$ cat src/rtl/pixel_window_reader_pkg.sv
// Shared definitions for the pixel window reader: pixel memory address
// layout, channel codes, image geometry and the reader FSM state type.
package pixel_pkg;

  localparam int unsigned IMG_W   = 32;
  localparam int unsigned IMG_H   = 32;
  localparam int unsigned TAP_CNT = 9;
  localparam int unsigned COORD_W = 5;

  // Pixel memory address fields: [11:10] channel, [9:5] row, [4:0] col
  localparam int unsigned COL_LSB = 0;
  localparam int unsigned ROW_LSB = 5;
  localparam int unsigned CH_LSB  = 10;

  localparam logic [1:0] RED   = 2'b00;
  localparam logic [1:0] GREEN = 2'b01;
  localparam logic [1:0] BLUE  = 2'b10;

  typedef enum logic [1:0] {
    IDLE,
    RUN,
    DRAIN,
    DONE
  } rd_state_t;

  function automatic logic [CH_LSB+1:0] pix_addr(input logic [1:0]         ch,
                                                 input logic [COORD_W-1:0] row,
                                                 input logic [COORD_W-1:0] col);
    return {ch, row, col};
  endfunction

endpackage

$ cat src/rtl/pixel_win_counter.sv
// Nested window scan counters: kx fastest, then ky, then col, then row.
// Bounds depend on PIXEL_WIN_PAD_EN: defined -> positions 0..31 (padded),
// undefined -> positions 1..30 (valid convolution only).
module pixel_win_counter
  import pixel_pkg::*;
(
  input  logic               clk_i,
  input  logic               rst_i,
  input  logic               clear_i,
  input  logic               advance_i,
  output logic [1:0]         kx_o,
  output logic [1:0]         ky_o,
  output logic [COORD_W-1:0] col_o,
  output logic [COORD_W-1:0] row_o,
  output logic               last_tap_o,
  output logic               last_pixel_o
);

`ifdef PIXEL_WIN_PAD_EN
  localparam logic [COORD_W-1:0] COL_MIN = '0;
  localparam logic [COORD_W-1:0] COL_MAX = COORD_W'(IMG_W - 1);
  localparam logic [COORD_W-1:0] ROW_MIN = '0;
  localparam logic [COORD_W-1:0] ROW_MAX = COORD_W'(IMG_H - 1);
`else
  localparam logic [COORD_W-1:0] COL_MIN = COORD_W'(1);
  localparam logic [COORD_W-1:0] COL_MAX = COORD_W'(IMG_W - 2);
  localparam logic [COORD_W-1:0] ROW_MIN = COORD_W'(1);
  localparam logic [COORD_W-1:0] ROW_MAX = COORD_W'(IMG_H - 2);
`endif

  logic [1:0]         kx_q, kx_d, ky_q, ky_d;
  logic [COORD_W-1:0] col_q, col_d, row_q, row_d;

  // Next counter values: clear loads the frame start, advance steps the scan
  always_comb begin
    kx_d  = kx_q;
    ky_d  = ky_q;
    col_d = col_q;
    row_d = row_q;
    if (clear_i) begin
      kx_d  = '0;
      ky_d  = '0;
      col_d = COL_MIN;
      row_d = ROW_MIN;
    end else if (advance_i) begin
      if (kx_q == 2'd2) begin
        kx_d = '0;
        if (ky_q == 2'd2) begin
          ky_d = '0;
          if (col_q == COL_MAX) begin
            col_d = COL_MIN;
            row_d = (row_q == ROW_MAX) ? ROW_MIN : row_q + COORD_W'(1);
          end else begin
            col_d = col_q + COORD_W'(1);
          end
        end else begin
          ky_d = ky_q + 2'd1;
        end
      end else begin
        kx_d = kx_q + 2'd1;
      end
    end
  end

  // Counter registers, zeroed by reset
  always_ff @(posedge clk_i) begin
    if (!rst_i) begin
      kx_q  <= '0;
      ky_q  <= '0;
      col_q <= '0;
      row_q <= '0;
    end else begin
      kx_q  <= kx_d;
      ky_q  <= ky_d;
      col_q <= col_d;
      row_q <= row_d;
    end
  end

  assign kx_o         = kx_q;
  assign ky_o         = ky_q;
  assign col_o        = col_q;
  assign row_o        = row_q;
  assign last_tap_o   = (kx_q == 2'd2) && (ky_q == 2'd2);
  assign last_pixel_o = last_tap_o && (col_q == COL_MAX) && (row_q == ROW_MAX);

endmodule

$ cat src/rtl/pixel_window_reader.sv
// Raster-scan 3x3 window reader: fetches one tap per cycle from the pixel
// memory and streams it to the conv engine with tap/row/col tags.
// Optional zero padding selected by PIXEL_WIN_PAD_EN (inside pixel_win_counter).
module pixel_window_reader
  import pixel_pkg::*;
#(
  parameter int unsigned PIX_W  = 48,
  parameter int unsigned ADDR_W = 12
) (
  input  logic               clk,
  input  logic               rst,
  input  logic               start,
  output logic               busy,
  output logic               done,
  output logic               read_pixel_signal,
  output logic [ADDR_W-1:0]  pixel_addr,
  input  logic [PIX_W-1:0]   read_pixel_data,
  output logic               win_valid,
  input  logic               win_ready,
  output logic [PIX_W-1:0]   win_data,
  output logic [3:0]         win_tap,
  output logic [COORD_W-1:0] win_row,
  output logic [COORD_W-1:0] win_col,
  output logic               win_last_tap,
  output logic               win_last_pixel
);

  rd_state_t state_q, state_d;

  logic [1:0]         kx, ky;
  logic [COORD_W-1:0] row, col, sr, sc;
  logic               cnt_last_tap, cnt_last_pixel;
  logic               load, clear, src_ok, rd_en;
  logic               row_lo, row_hi, col_lo, col_hi;
  logic [ADDR_W-1:0]  rd_addr, addr_q;

  logic               valid_q, last_tap_q, last_pixel_q;
  logic [PIX_W-1:0]   data_q;
  logic [3:0]         tap_q;
  logic [COORD_W-1:0] row_q, col_q;

  assign load  = (state_q == RUN) && (!valid_q || win_ready);
  assign clear = (state_q == IDLE) && start;

  pixel_win_counter u_cnt (
    .clk_i        (clk),
    .rst_i        (rst),
    .clear_i      (clear),
    .advance_i    (load),
    .kx_o         (kx),
    .ky_o         (ky),
    .col_o        (col),
    .row_o        (row),
    .last_tap_o   (cnt_last_tap),
    .last_pixel_o (cnt_last_pixel)
  );

  // Source tap lies outside the image only at the frame border
  assign row_lo  = (row == '0) && (ky == 2'd0);
  assign row_hi  = (row == COORD_W'(IMG_H - 1)) && (ky == 2'd2);
  assign col_lo  = (col == '0) && (kx == 2'd0);
  assign col_hi  = (col == COORD_W'(IMG_W - 1)) && (kx == 2'd2);
  assign src_ok  = !(row_lo || row_hi || col_lo || col_hi);
  assign sr      = row + COORD_W'(ky) - COORD_W'(1);
  assign sc      = col + COORD_W'(kx) - COORD_W'(1);
  assign rd_en   = load && src_ok;
  assign rd_addr = ADDR_W'(pix_addr(RED, sr, sc));

  // FSM state register
  always_ff @(posedge clk) begin
    if (!rst) state_q <= IDLE;
    else      state_q <= state_d;
  end

  // FSM next-state logic
  always_comb begin
    state_d = state_q;
    unique case (state_q)
      IDLE:    if (start) state_d = RUN;
      RUN:     if (load && cnt_last_pixel) state_d = DRAIN;
      DRAIN:   if (valid_q && win_ready) state_d = DONE;
      DONE:    state_d = IDLE;
      default: state_d = IDLE;
    endcase
  end

  // FSM outputs; address is live on read cycles and held otherwise
  always_comb begin
    busy              = (state_q == RUN) || (state_q == DRAIN);
    done              = (state_q == DONE);
    read_pixel_signal = rd_en;
    pixel_addr        = rd_en ? rd_addr : addr_q;
  end

  // Single-entry output register and held read address
  always_ff @(posedge clk) begin
    if (!rst) begin
      addr_q       <= '0;
      valid_q      <= 1'b0;
      data_q       <= '0;
      tap_q        <= '0;
      row_q        <= '0;
      col_q        <= '0;
      last_tap_q   <= 1'b0;
      last_pixel_q <= 1'b0;
    end else begin
      if (rd_en) addr_q <= rd_addr;
      if (load) begin
        valid_q      <= 1'b1;
        data_q       <= src_ok ? read_pixel_data : '0;
        tap_q        <= 4'({ky, 1'b0}) + 4'(ky) + 4'(kx);
        row_q        <= row;
        col_q        <= col;
        last_tap_q   <= cnt_last_tap;
        last_pixel_q <= cnt_last_pixel;
      end else if (win_ready) begin
        valid_q <= 1'b0;
      end
    end
  end

  assign win_valid      = valid_q;
  assign win_data       = data_q;
  assign win_tap        = tap_q;
  assign win_row        = row_q;
  assign win_col        = col_q;
  assign win_last_tap   = last_tap_q;
  assign win_last_pixel = last_pixel_q;

endmodule

$ cat config.mk
export PLATFORM = ihp-sg13g2
export DESIGN_NAME = pixel_window_reader
export DESIGN_NICKNAME = d
export VERILOG_FILES = /design/src/rtl/pixel_window_reader_pkg.sv /design/src/rtl/pixel_win_counter.sv /design/src/rtl/pixel_window_reader.sv
export SDC_FILE = /design/constraint.sdc
export NUM_CORES = 1
export LEC_CHECK = 0
export BUFFER_PORTS_ARGS = -buffer_cell sg13g2_buf_2
export CORE_UTILIZATION = 49
export CTS_CLUSTER_SIZE = 6
export DETAILED_ROUTE_END_ITERATION = 6
export HOLD_SLACK_MARGIN = 0.06
export PLACE_DENSITY_LB_ADDON = 0.15
export SYNTH_ARGS = -nofsm -noshare
export SYNTH_HDL_FRONTEND = slang
export SYNTH_HIERARCHICAL = 1
export SYNTH_SLANG_ARGS = --single-unit
export TNS_END_PERCENT = 5
$ cat constraint.sdc
create_clock -name clk -period 1.35 [get_ports clk]
set_input_delay 0 -clock clk [delete_from_list [all_inputs] [get_ports clk]]
set_output_delay 0 -clock clk [all_outputs]
set_load 0.02 [all_outputs]
==> results of run 1 <==
synthesized netlist by cell type (2+ instances only):
| library cell | number |
|---|---|
| a21o_1 | 2 |
| a21oi_1 | 93 |
| and2_1 | 6 |
| and3_1 | 9 |
| and4_1 | 2 |
| buf_1 | 21 |
| buf_2 | 7 |
| buf_4 | 5 |
| buf_8 | 5 |
| dfrbpq_1 | 93 |
| inv_1 | 11 |
| mux2_1 | 5 |
| nand2_1 | 98 |
| nand2b_1 | 14 |
| nand3_1 | 61 |
| nand3b_1 | 5 |
| nand4_1 | 8 |
| nor2_1 | 13 |
| nor2b_1 | 9 |
| nor3_1 | 11 |
| nor3_2 | 2 |
| nor4_1 | 5 |
| o21ai_1 | 17 |
| or2_1 | 4 |
| or3_1 | 2 |
| tiehi | 2 |
| xnor2_1 | 9 |
| xor2_1 | 5 |
registers in the layout, indices dropped and copies added, names as in the netlist:
signal and flops:
u_cnt/col_o 5, state_q 2, win_row 5, win_last_pixel 1
u_cnt/kx_o 2, u_cnt/row_o 5, addr_q 12, u_cnt/ky_o 2
win_tap 4, win_data 48, win_col 5, win_valid 1
win_last_tap 1
routing by layer:
layer   part of all wire  routed length, um
Metal3              0.39               8140
Metal5                 0                  0
Metal4             0.028                585
Metal2              0.58              11900
logic make-up (layout without fill, tap and decap cells):
family	Yosys count	after routing
and+or+nand+nor	253	253
muxes	5	5
AOI/OAI and AO/OA	115	115
other	2	93
buffers and inverters	51	310
DFF	93	93
xor gates and xnor gates	14	14
area by class of cell:
type	count	area, sq um
clock buffer	17	392
multi-input combinational	387	3670
fill	782	4710
timing repair buffer	278	2910
tie	93	675
inverter	12	72.6
clock inverter	3	16.3
sequential	93	4580
repair_timing:
item | CTS | global route
hold endpoints to repair | 64 | 0
setup endpoints to repair | 20 | 56
setup buffers | 6 | 12
gates resized for setup | 23 | 31
hold buffers | 51 | 0
pin swaps | 13 | 16
metrics by stage:
stage               cells  hold WS (ns)  power [mW]
finish                883         0.226        5.98
global route          883         0.203        6.18
CTS                   871         0.204        5.99
detailed placement    794         0.184        4.29
global placement      794         0.180        4.28
floorplan             624        0.0912        4.13
power groups by stage:
stage / clock, mW / combinational (mW) / sequential (mW)
6_report: 1.58 / 0.603 / 3.80
5_1_grt: 1.73 / 0.657 / 3.79
4_1_cts: 1.63 / 0.562 / 3.79
3_5_place_dp: 0 / 0.455 / 3.83
3_3_place_gp: 0 / 0.448 / 3.83
2_1_floorplan: 0 / 0.279 / 3.85
final timing paths:
kind	from	end	slack [ns]
worst max-delay path	u_cnt/kx_o[1]	pixel_addr[5]	-0.11
worst min-delay path	read_pixel_data[35]	win_data[35]	0.23
worst max register to register	u_cnt/ky_o[1]	win_data[46]	0.03
worst min register to register	addr_q[10]	addr_q[10]	0.28
worst max-delay path, cell delays in order, from the launching register on:
cell	delay [ns]
dfrbpq_2	0.21
nor3_2	0.17
nand3_1	0.17
and3_2	0.18
buf_8	0.10
mux2_1	0.15
nand2_2	0.07
buf_8	0.09
==> results by group, run 1 <==
Yosys
  – Simple-gate share of the synthesized area: 0.257
  – Synthesis warning total: 4
  – Netlist cell types: 37
  – XOR/XNOR Fraction of Synth Area: 0.0234
  – Yosys top cell by area: dfrbpq_1
  – Synthesis-stage register bit count: 93
  – Seq/Total Area, Yosys: 0.525
  – Post-Syn Area: 0.00868 sq mm
  – Synth area leaders: dfrbpq_1 (53%), a21oi_1 (9.7%), nand2_1 (8.2%)
  – Syn avg cell area: 16.3 sq um
  – Cells after synthesis: 533
  – Mux cell area share after synthesis: 0.0105
  – Largest family of logic cells by synthesized area: simple AND/OR/NAND/NOR gates
  – Post-synthesis compound-gate area fraction: 0.123
  – Post-synth top area share: 0.525
  – Main synth FF type: dfrbpq_1

Timing
  – Setup WS post-layout: -0.111 ns
  – Max Freq: 684 MHz
  – Worst-Margin Slew: 0.284 ns
  – Final min period: 1.46 ns
  – Fin crit share: 1.08
  – Clock skew: 0.00481 ns
  – Hold Fails Final Rpt: 0
  – Max-fanout violation count: 1
  – Fin. max-slew vios: 0
  – Final setup vio count: 13
  – Final setup TNS: -0.963 ns
  – Slew headroom: 0.887
  – Unrepaired setup endpoints after global routing: yes

Route
  – DR iter-0 viols: 249
  – DRC errors left: 0
  – DRT Pass-1 Iters: 5
  – Via count: 4829
  – Vias/cell: 5.47
  – WL per Instance: 23.4 um
  – Post-Route WL: 20.6 mm
  – Detail Route Antenna Nets: 0

Floorplan
  – Total core area: 0.0170 sq mm
  – Tap cells: 0
  – Die width: 168 um
  – Initial Util: 0.510
  – Site row count: 34
  – DIE AREA: 0.0282 sq mm
  – I/O pin total: 132
  – Die height: 168 um

Final layout
  – Most frequent cells in the layout: buf_2 (147), nand2_1 (97), tiehi (93), a21oi_1 (91), dfrbpq_1 (82)
  – Post-layout util: 0.723
  – Layout overhead on the synthesized area: 41.9%
  – Design area: 0.0123 sq mm
  – Leading cell type in the layout, fill and taps excluded: buf_2
  – Share of layout cells above drive strength 1: 0.240
  – Antenna Diode Count: 0
  – Final nets: 934

Worst setup path
  – Worst R2R Path Depth: 9
  – Setup crit start kind: flop
  – Critical path fanouts, max: 6
  – CP Class: reg2out
  – Arr. time, crit path: 1.46 ns
  – Required time worst endpoint: 1.35 ns
  – Critical path endpoint category: primary output

CTS
  – CTS Sinks: 93
  – Clock buffer depth: 2
  – Worst-path clk slew: 0.04 ns
  – CTS tree: built
  – CTS H-tree depth: 4
  – Worst skew pair latency: 0.33 ns
  – CTS Buf Count: 17
  – CTS root buf: buf_4

Placed design
  – Hpwl dp: 15.2 mm
  – Port Buffers: 131
  – Cell area after placement: 0.0107 sq mm
  – Gpl congestion: 0.497
  – DP Worst Slack: -0.00743 ns

Power and ir drop
  – Clock group share of total power: 0.265
  – VDD IR max: 8090 uV
  – Sw frac: 0.171
  – Internal Power: 4.96 mW
  – Power density cells: 486 mW/mm^2
  – Seq pwr share: 0.634
  – Sw power: 1.02 mW
  – LEAKAGE: 379 nW
  – Comb power frac: 0.101

Run status
  – Violated checks: fanout limit, setup timing
  – Status: finished with violations

Global routing
  – Global-route wire length before repair: 31.8 mm
  – Initial antenna violation count: 0
  – GR Metal2 Demand/Resource: 0.274
  – Largest net degree at the start of global routing: 17
  – Metal3 Usage GRT: 0.134
  – Top Usage Layer GRT: Metal2
  – Metal4 Track Usage GR: 0
  – Number of global-route vias before repair: 4698
  – Gr ovfl total: 0
  – Overall global routing resource usage: 0.0979

Hold path
  – HP Class: in2reg
  – Cell count of the worst hold path: 4

Job
  – Max-cap violations: 0
Power figures use the tool's default switching activity.
==> run 2, diff against run 1 <==
--- a/config.mk
+++ b/config.mk
@@ -5,8 +5,10 @@
 export SDC_FILE = /design/constraint.sdc
 export NUM_CORES = 1
 export LEC_CHECK = 0
+export ABC_AREA = 1
 export BUFFER_PORTS_ARGS = -buffer_cell sg13g2_buf_2
-export CORE_UTILIZATION = 49
+export CORE_UTILIZATION = 48
+export CTS_CLUSTER_DIAMETER = 100
 export CTS_CLUSTER_SIZE = 6
 export DETAILED_ROUTE_END_ITERATION = 6
 export HOLD_SLACK_MARGIN = 0.06
==> run 2 against run 1 <==
Effect of this change: worst setup slack better by 0.049 ns; synthesized cell count is 8.3% lower; synthesized area fell by 9.1%; core utilization rose by 1.7 points; power increased by 4.5%; critical path depth increased by 4; die area is 5.7% lower; clock-buffer cell count did not move; highest routed layer unchanged; the run still ends with fanout limit, setup timing unresolved.
==> results by group, run 2 <==
Run status
  – Status: finished with violations (unchanged)
  – Violated checks: fanout limit, setup timing (unchanged)

Timing
  – Fin crit share: 1.05 (was 1.08)
  – Setup WS post-layout: -0.0617 ns (was -0.111 ns)
  – Max Freq: 708 MHz (was 684 MHz)
  – Final min period: 1.41 ns (was 1.46 ns)
  – Max-fanout violation count: 1 (unchanged)
  – Final setup vio count: 18 (was 13)
  – Worst-Margin Slew: 0.192 ns (was 0.284 ns)
  – Unrepaired setup endpoints after global routing: yes (unchanged)
  – Slew headroom: 0.923 (was 0.887)
  – Final setup TNS: -0.487 ns (was -0.963 ns)
  – Fin. max-slew vios: 0 (unchanged)
  – Hold Fails Final Rpt: 0 (unchanged)
  – Hold slack: 0.237 ns (was 0.226 ns)
  – Clock skew: 0.00295 ns (was 0.00481 ns)

Worst setup path
  – Worst R2R Path Depth: 16 (was 9)
  – Setup crit start kind: flop (unchanged)
  – Setup slack, reg-to-reg: -0.03 ns (was 0.03 ns)
  – CP Class: reg2out (unchanged)
  – Critical path fanouts, max: 8 (was 6)
  – Reg-to-Reg Start: state_q[0] (was u_cnt/ky_o[1])
  – R2R Path End: u_cnt/row_o[3] (was win_data[46])
  – Arr. time, crit path: 1.41 ns (was 1.46 ns)
  – Crit path launch: u_cnt/col_o[3] (was u_cnt/kx_o[1])
  – Critical path endpoint category: primary output (unchanged)
  – Required time worst endpoint: 1.35 ns (about the same)

Placed design
  – Port Buffers: 131 (unchanged)
  – Hpwl dp: 13.0 mm (was 15.2 mm)
  – Gpl congestion: 0.575 (was 0.497)

CTS
  – Worst-path clk slew: 0.04 ns (about the same)
  – CTS Buf Count: 17 (unchanged)
  – CTS tree: built (unchanged)
  – CTS Sinks: 93 (unchanged)
  – CTS root buf: buf_4 (unchanged)
  – CTS H-tree depth: 4 (unchanged)
  – Clock buffer depth: 2 (unchanged)
  – Worst skew pair latency: 0.33 ns (about the same)

Power and ir drop
  – VDD IR max: 11400 uV (was 8090 uV)
  – Power density cells: 530 mW/mm^2 (was 486 mW/mm^2)
  – LEAKAGE: 350 nW (was 379 nW)

Route
  – WL per Instance: 21.3 um (was 23.4 um)
  – DRC errors left: 0 (unchanged)
  – Detail Route Antenna Nets: 0 (unchanged)
  – DR iter-0 viols: 185 (was 249)
  – Via count: 4321 (was 4829)
  – Vias/cell: 5.17 (was 5.47)
  – DRT Pass-1 Iters: 4 (was 5)
  – Post-Route WL: 17.8 mm (was 20.6 mm)

Yosys
  – Syn avg cell area: 16.1 sq um (was 16.3 sq um)
  – Post-synthesis compound-gate area fraction: 0.148 (was 0.123)
  – Yosys top cell by area: dfrbpq_1 (unchanged)
  – Synth top cells by count: dfrbpq_1 (93), nor2_1 (83), nand2_1 (60), a22oi_1 (48), inv_1 (44) (was nand2_1 (98), a21oi_1 (93), dfrbpq_1 (93), nand3_1 (61), buf_1 (21))
  – Synth area leaders: dfrbpq_1 (58%), nor2_1 (7.6%), a22oi_1 (6.6%) (was dfrbpq_1 (53%), a21oi_1 (9.7%), nand2_1 (8.2%))
  – Mux cell area share after synthesis: 0 (was 0.0105)
  – Seq/Total Area, Yosys: 0.578 (was 0.525)
  – Simple-gate share of the synthesized area: 0.195 (was 0.257)
  – Main synth FF type: dfrbpq_1 (unchanged)
  – Netlist cell types: 26 (was 37)
  – Post-Syn Area: 0.00789 sq mm (was 0.00868 sq mm)
  – Synthesis warning total: 4 (unchanged)
  – Post-synth top area share: 0.578 (was 0.525)
  – XOR/XNOR Fraction of Synth Area: 0.0184 (was 0.0234)
  – Largest family of logic cells by synthesized area: simple AND/OR/NAND/NOR gates (unchanged)
  – Most common cell in the netlist: dfrbpq_1 (was nand2_1)
  – Synthesis-stage register bit count: 93 (unchanged)
  – Cells after synthesis: 489 (was 533)

Hold path
  – Cell count of the worst hold path: 4 (unchanged)
  – Min-Delay Endpoint: win_data[34] (was win_data[35])
  – Hold path start: read_pixel_data[34] (was read_pixel_data[35])
  – HP Class: in2reg (unchanged)

Floorplan
  – Site row count: 33 (was 34)
  – DIE AREA: 0.0266 sq mm (was 0.0282 sq mm)
  – Die width: 163 um (was 168 um)
  – I/O pin total: 132 (unchanged)
  – Die height: 163 um (was 168 um)
  – Tap cells: 0 (unchanged)
  – Initial Util: 0.495 (was 0.510)
  – Total core area: 0.0159 sq mm (was 0.0170 sq mm)

Final layout
  – Max reg flops: 48 (unchanged)
  – Antenna Diode Count: 0 (unchanged)
  – Final nets: 887 (was 934)
  – Most frequent cells in the layout: buf_2 (137), tiehi (93), dfrbpq_1 (80), nor2_1 (76), buf_1 (53) (was buf_2 (147), nand2_1 (97), tiehi (93), a21oi_1 (91), dfrbpq_1 (82))
  – Layout overhead on the synthesized area: 49.6% (was 41.9%)
  – Share of layout cells above drive strength 1: 0.266 (was 0.240)
  – Leading cell type in the layout, fill and taps excluded: buf_2 (unchanged)

Global routing
  – Overall global routing resource usage: 0.0900 (was 0.0979)
  – Number of global-route vias before repair: 4331 (was 4698)
  – Initial antenna violation count: 0 (unchanged)
  – Largest net degree at the start of global routing: 17 (unchanged)
  – Global-route wire length before repair: 27.5 mm (was 31.8 mm)
  – Gr ovfl total: 0 (unchanged)

Job
  – Max-cap violations: 0 (unchanged)
-- run 2: changes by cell type after synthesis, moves of 6 or more --
cell      before  now
nand2b_1      14    7
a21oi_1       93   43
nand2_1       98   60
nand3_1       61   14
a22oi_1        1   48
and3_1         9    1
o21ai_1       17   25
nor2_1        13   83
and2_1         6    0
inv_1         11   44
nand4_1        8    1
-- run 2: power by group --
group          internal [mW]  total, mW  switching [mW]
logic                  0.352      0.775           0.422
registers               3.88       3.93          0.0463
clock network          0.899       1.55           0.652
total                   5.13       6.25            1.12
-- run 2: timing repair --
item | CTS | global route
resized for setup | 43 | 34
pin swaps | 8 | 11
endpoints found under the setup margin | 13 | 56
hold buffers | 51 | 0
setup buffers | 15 | 9
hold endpoints to repair | 60 | 0
-- run 2: area by class of cell --
class | instances | area (sq um)
Timing Repair Buffer | 259 | 2900
Inverter | 48 | 294
Clock inverter | 3 | 16.3
Multi-Input combinational cell | 323 | 2940
Sequential cell | 93 | 4580
Tie cell | 93 | 675
Clock buffer | 17 | 392
Fill cell | 706 | 4130
-- run 2: routing by layer --
metal | track usage | wire length (um)
Metal5 | 0 | 0
Metal2 | 0.237 | 10000
Metal4 | 0.000689 | 605
Metal3 | 0.134 | 7150
-- run 2: cells by family (layout without fill, tap and decap cells) --
logic type	after synthesis	in the layout
compound gates	118	118
buf+inv	71	327
flops	93	93
simple gates	195	195
xor+xnor	10	10
other cells	2	93
-- run 2: critical path, cell delays in order (launching register included) --
cell and delay [ns]:
dfrbpq_2 0.23, nand2_1 0.10, nor2_2 0.08, a21oi_2 0.08, nand2_2 0.05, nor2_2 0.06
buf_8 0.09, buf_8 0.08, buf_8 0.08, buf_1 0.07, nor2_1 0.06, buf_2 0.11
-- run 2: worst max-delay path by stage --
stage	depth (start not counted)	endpoint	slack (ns)
after global placement	11	win_data[15]	0.07
after CTS	12	pixel_addr[2]	-0.09
after global routing	10	pixel_addr[9]	-0.18
final	11	pixel_addr[10]	-0.06
after floorplan	10	u_cnt/row_o[0]	0.02
after detailed placement	11	win_data[24]	0.02
-- run 2: through the flow --
| step | std cells | power, mW | util | setup slack, ns | instance area (sq um) |
|---|---|---|---|---|---|
| finish | 836 | 6.25 | 0.741 | -0.0617 | 11800 |
| global route | 836 | 6.47 | 0.741 | -0.177 | 11800 |
| CTS | 827 | 6.24 | 0.724 | -0.0909 | 11500 |
| detailed placement | 741 | 4.55 | 0.626 | 0.0239 | 9960 |
| global placement | 741 | 4.54 | 0.626 | 0.0729 | 9960 |
| floorplan | 580 | 4.31 | - | 0.0167 | 8550 |
==> run 3, diff against run 2 <==
--- a/config.mk
+++ b/config.mk
@@ -7,6 +7,7 @@
 export LEC_CHECK = 0
 export ABC_AREA = 1
 export BUFFER_PORTS_ARGS = -buffer_cell sg13g2_buf_2
+export CAP_MARGIN = 20
 export CORE_UTILIZATION = 48
 export CTS_CLUSTER_DIAMETER = 100
 export CTS_CLUSTER_SIZE = 6
@@ -15,6 +16,5 @@
 export PLACE_DENSITY_LB_ADDON = 0.15
 export SYNTH_ARGS = -nofsm -noshare
 export SYNTH_HDL_FRONTEND = slang
-export SYNTH_HIERARCHICAL = 1
 export SYNTH_SLANG_ARGS = --single-unit
 export TNS_END_PERCENT = 5
==> run 3 against run 2 <==
Effect of this change: the run still ends with fanout limit, setup timing unresolved; clock power about the same; synthesized cell count decreased by 4.5%; sequential power decreased by 2%; largest cell class unchanged; largest power group unchanged.
==> results by group, run 3 <==
Run status
  – Status: finished with violations (unchanged)
  – Violated checks: fanout limit, setup timing (unchanged)

Hold path
  – Min-Delay Endpoint: win_data[2] (was win_data[34])
  – Cell count of the worst hold path: 4 (unchanged)
  – HP Class: in2reg (unchanged)
  – Hold path start: read_pixel_data[2] (was read_pixel_data[34])

Power and ir drop
  – LEAKAGE: 352 nW (was 350 nW)
  – Sw frac: 0.163 (was 0.179)
  – Total power: 5.96 mW (was 6.25 mW)
  – Sw power: 973 uW (was 1.12 mW)
  – Seq pwr share: 0.646 (was 0.628)
  – Clock group share of total power: 0.260 (was 0.248)
  – Power density cells: 518 mW/mm^2 (was 530 mW/mm^2)
  – Comb power frac: 0.094 (was 0.124)
  – Internal Power: 4.99 mW (was 5.13 mW)
  – VDD IR max: 19000 uV (was 11400 uV)

Route
  – DR iter-0 viols: 197 (was 185)
  – Detail Route Antenna Nets: 0 (unchanged)
  – Vias/cell: 5.19 (was 5.17)
  – Routed Metal3 length: 7.30 mm (was 7.15 mm)
  – Post-Route WL: 17.8 mm (about the same)
  – DRT Pass-1 Iters: 4 (unchanged)
  – Via count: 4215 (was 4321)
  – DRC errors left: 0 (unchanged)
  – Metal4 wire len: 599 um (was 605 um)
  – WL per Instance: 21.9 um (was 21.3 um)
  – Metal2 WL: 9.91 mm (was 10.0 mm)

Timing
  – Unrepaired setup endpoints after global routing: yes (unchanged)
  – Setup WS post-layout: -0.102 ns (was -0.0617 ns)
  – Hold Fails Final Rpt: 0 (unchanged)
  – Worst-Margin Slew: 0.253 ns (was 0.192 ns)
  – Final setup vio count: 13 (was 18)
  – Fin crit share: 1.08 (was 1.05)
  – Final min period: 1.45 ns (was 1.41 ns)
  – Slew headroom: 0.899 (was 0.923)
  – Clock skew: 0.00544 ns (was 0.00295 ns)
  – Max-fanout violation count: 1 (unchanged)
  – Final setup TNS: -0.629 ns (was -0.487 ns)
  – Max Freq: 689 MHz (was 708 MHz)
  – Fin. max-slew vios: 0 (unchanged)

Worst setup path
  – Critical path endpoint category: primary output (unchanged)
  – Crit path launch: u_cnt.row_o[1] (was u_cnt/col_o[3])
  – Worst R2R Path Depth: 12 (was 16)
  – Required time worst endpoint: 1.35 ns (about the same)
  – Setup crit start kind: flop (unchanged)
  – Reg-to-Reg Start: u_cnt.row_o[1] (was state_q[0])
  – CP Class: reg2out (unchanged)
  – Setup slack, reg-to-reg: 0.05 ns (was -0.03 ns)
  – Critical path fanouts, max: 5 (was 8)
  – R2R Path End: win_data[43] (was u_cnt/row_o[3])
  – Arr. time, crit path: 1.45 ns (was 1.41 ns)

Floorplan
  – Die height: 162 um (was 163 um)
  – Die width: 162 um (was 163 um)
  – Total core area: 0.0158 sq mm (was 0.0159 sq mm)
  – Initial Util: 0.490 (was 0.495)
  – I/O pin total: 132 (unchanged)
  – DIE AREA: 0.0263 sq mm (was 0.0266 sq mm)
  – Site row count: 33 (unchanged)
  – Tap cells: 0 (unchanged)

Global routing
  – Overall global routing resource usage: 0.0931 (was 0.0900)
  – Gr ovfl total: 0 (unchanged)
  – Initial antenna violation count: 0 (unchanged)
  – Number of global-route vias before repair: 4406 (was 4331)
  – Global-route wire length before repair: 27.8 mm (was 27.5 mm)
  – Largest net degree at the start of global routing: 17 (unchanged)

Placed design
  – Hpwl dp: 12.8 mm (was 13.0 mm)
  – Cell area after placement: 0.00981 sq mm (was 0.00996 sq mm)
  – Port Buffers: 131 (unchanged)
  – Gpl congestion: 0.578 (was 0.575)

CTS
  – CTS Sinks: 93 (unchanged)
  – CTS H-tree depth: 4 (unchanged)
  – CTS tree: built (unchanged)
  – CTS root buf: buf_4 (unchanged)
  – Worst skew pair latency: 0.33 ns (about the same)
  – CTS Buf Count: 17 (unchanged)
  – Clock buffer depth: 2 (unchanged)
  – Worst-path clk slew: 0.03 ns (was 0.04 ns)

Final layout
  – Most frequent cells in the layout: buf_2 (142), tiehi (93), dfrbpq_1 (81), nor2_1 (75), buf_1 (52) (was buf_2 (137), tiehi (93), dfrbpq_1 (80), nor2_1 (76), buf_1 (53))
  – Register Area: 0.00458 sq mm (about the same)
  – Share of layout cells above drive strength 1: 0.281 (was 0.266)
  – Final nets: 863 (was 887)
  – Layout overhead on the synthesized area: 48.7% (was 49.6%)
  – Antenna Diode Count: 0 (unchanged)
  – Filler cells: 730 (was 706)
  – Leading cell type in the layout, fill and taps excluded: buf_2 (unchanged)
  – Max reg flops: 48 (unchanged)
  – Multi-input logic area: 0.00281 sq mm (was 0.00294 sq mm)
  – Design area: 0.0115 sq mm (was 0.0118 sq mm)

Yosys
  – Seq/Total Area, Yosys: 0.588 (was 0.578)
  – Netlist cell types: 27 (was 26)
  – Post-Syn Area: 0.00775 sq mm (was 0.00789 sq mm)
  – Yosys top cell by area: dfrbpq_1 (unchanged)
  – Post-synth top area share: 0.588 (was 0.578)
  – Synth top cells by count: dfrbpq_1 (93), nor2_1 (93), a22oi_1 (48), nand2_1 (43), inv_1 (38) (was dfrbpq_1 (93), nor2_1 (83), nand2_1 (60), a22oi_1 (48), inv_1 (44))
  – Synthesis warning total: 1 (was 4)
  – Syn avg cell area: 16.6 sq um (was 16.1 sq um)
  – Main synth FF type: dfrbpq_1 (unchanged)
  – Synthesis-stage register bit count: 93 (unchanged)
  – Cells after synthesis: 467 (was 489)
  – Synth area leaders: dfrbpq_1 (59%), nor2_1 (8.7%), a22oi_1 (6.7%) (was dfrbpq_1 (58%), nor2_1 (7.6%), a22oi_1 (6.6%))

Job
  – Max-cap violations: 0 (unchanged)
==> run 3: area by class of cell <==
| cell class | count | share of cell area |
|---|---|---|
| clock buffers | 17 | 0.0340 |
| clock inverters | 3 | 0.00142 |
| inverters | 42 | 0.0217 |
| multi-input cells | 306 | 0.244 |
| flip-flops and latches | 93 | 0.397 |
| tie cells | 93 | 0.0586 |
| repair buffers | 258 | 0.243 |
==> run 3: timing repair <==
action                     CTS  global route
setup buffers               22             7
hold endpoints to repair    58             0
setup endpoints to repair   13            52
pin swaps                    9             7
gates resized for setup     45            29
hold buffers                51             0
==> run 3: worst max-delay path, stage by stage, from the launching register on <==
cell and delay, ns:
dfrbpq_2 0.22, nand2_2 0.09, nor2_2 0.09, nand3_1 0.14, nand2_1 0.08, nor2b_2 0.05
buf_2 0.09, buf_8 0.08, buf_16 0.07, buf_8 0.07, nor2_2 0.07, buf_8 0.08
==> run 3: through the flow <==
step	utilization	setup slack, ns	hold slack [ns]	std cells
floorplan	-	0.259	0.0871	559
global placement	0.620	0.0980	0.186	717
detailed placement	0.620	0.0272	0.191	717
CTS	0.721	-0.0731	0.213	810
global route	0.729	-0.205	0.201	812
finish	0.729	-0.102	0.233	812
==> run 3: layer usage <==
layer | up-vias | track usage | part of all wire
Metal4 | 0 | 0.00155 | 0.034
Metal2 | 1867 | 0.247 | 0.56
Metal5 | - | 0 | 0
Metal1 | 2240 | - | -
Metal3 | 108 | 0.137 | 0.41
==> run 3: power groups by stage <==
stage	registers [mW]	clock network, mW	logic (mW)
2_1_floorplan	3.91	0	0.216
3_3_place_gp	3.89	0	0.411
3_5_place_dp	3.89	0	0.415
4_1_cts	3.85	1.60	0.536
5_1_grt	3.86	1.69	0.616
6_report	3.85	1.55	0.560
==> run 3: kinds of logic after synthesis <==
family | share of synthesized area
simple gates | 0.198
flops | 0.588
other cells | 0.000937
compound gates | 0.134
buf+inv | 0.0616
xor+xnor | 0.0169
==> run 3: how the worst max path moves through the flow <==
stage	endpoint	slack (ns)	cells after the start
2_1_floorplan	u_cnt.row_o[3]	0.26	10
3_3_place_gp	addr_q[10]	0.1	11
3_5_place_dp	addr_q[0]	0.03	10
4_1_cts	pixel_addr[11]	-0.07	11
5_1_grt	pixel_addr[9]	-0.21	12
6_report	pixel_addr[11]	-0.10	11
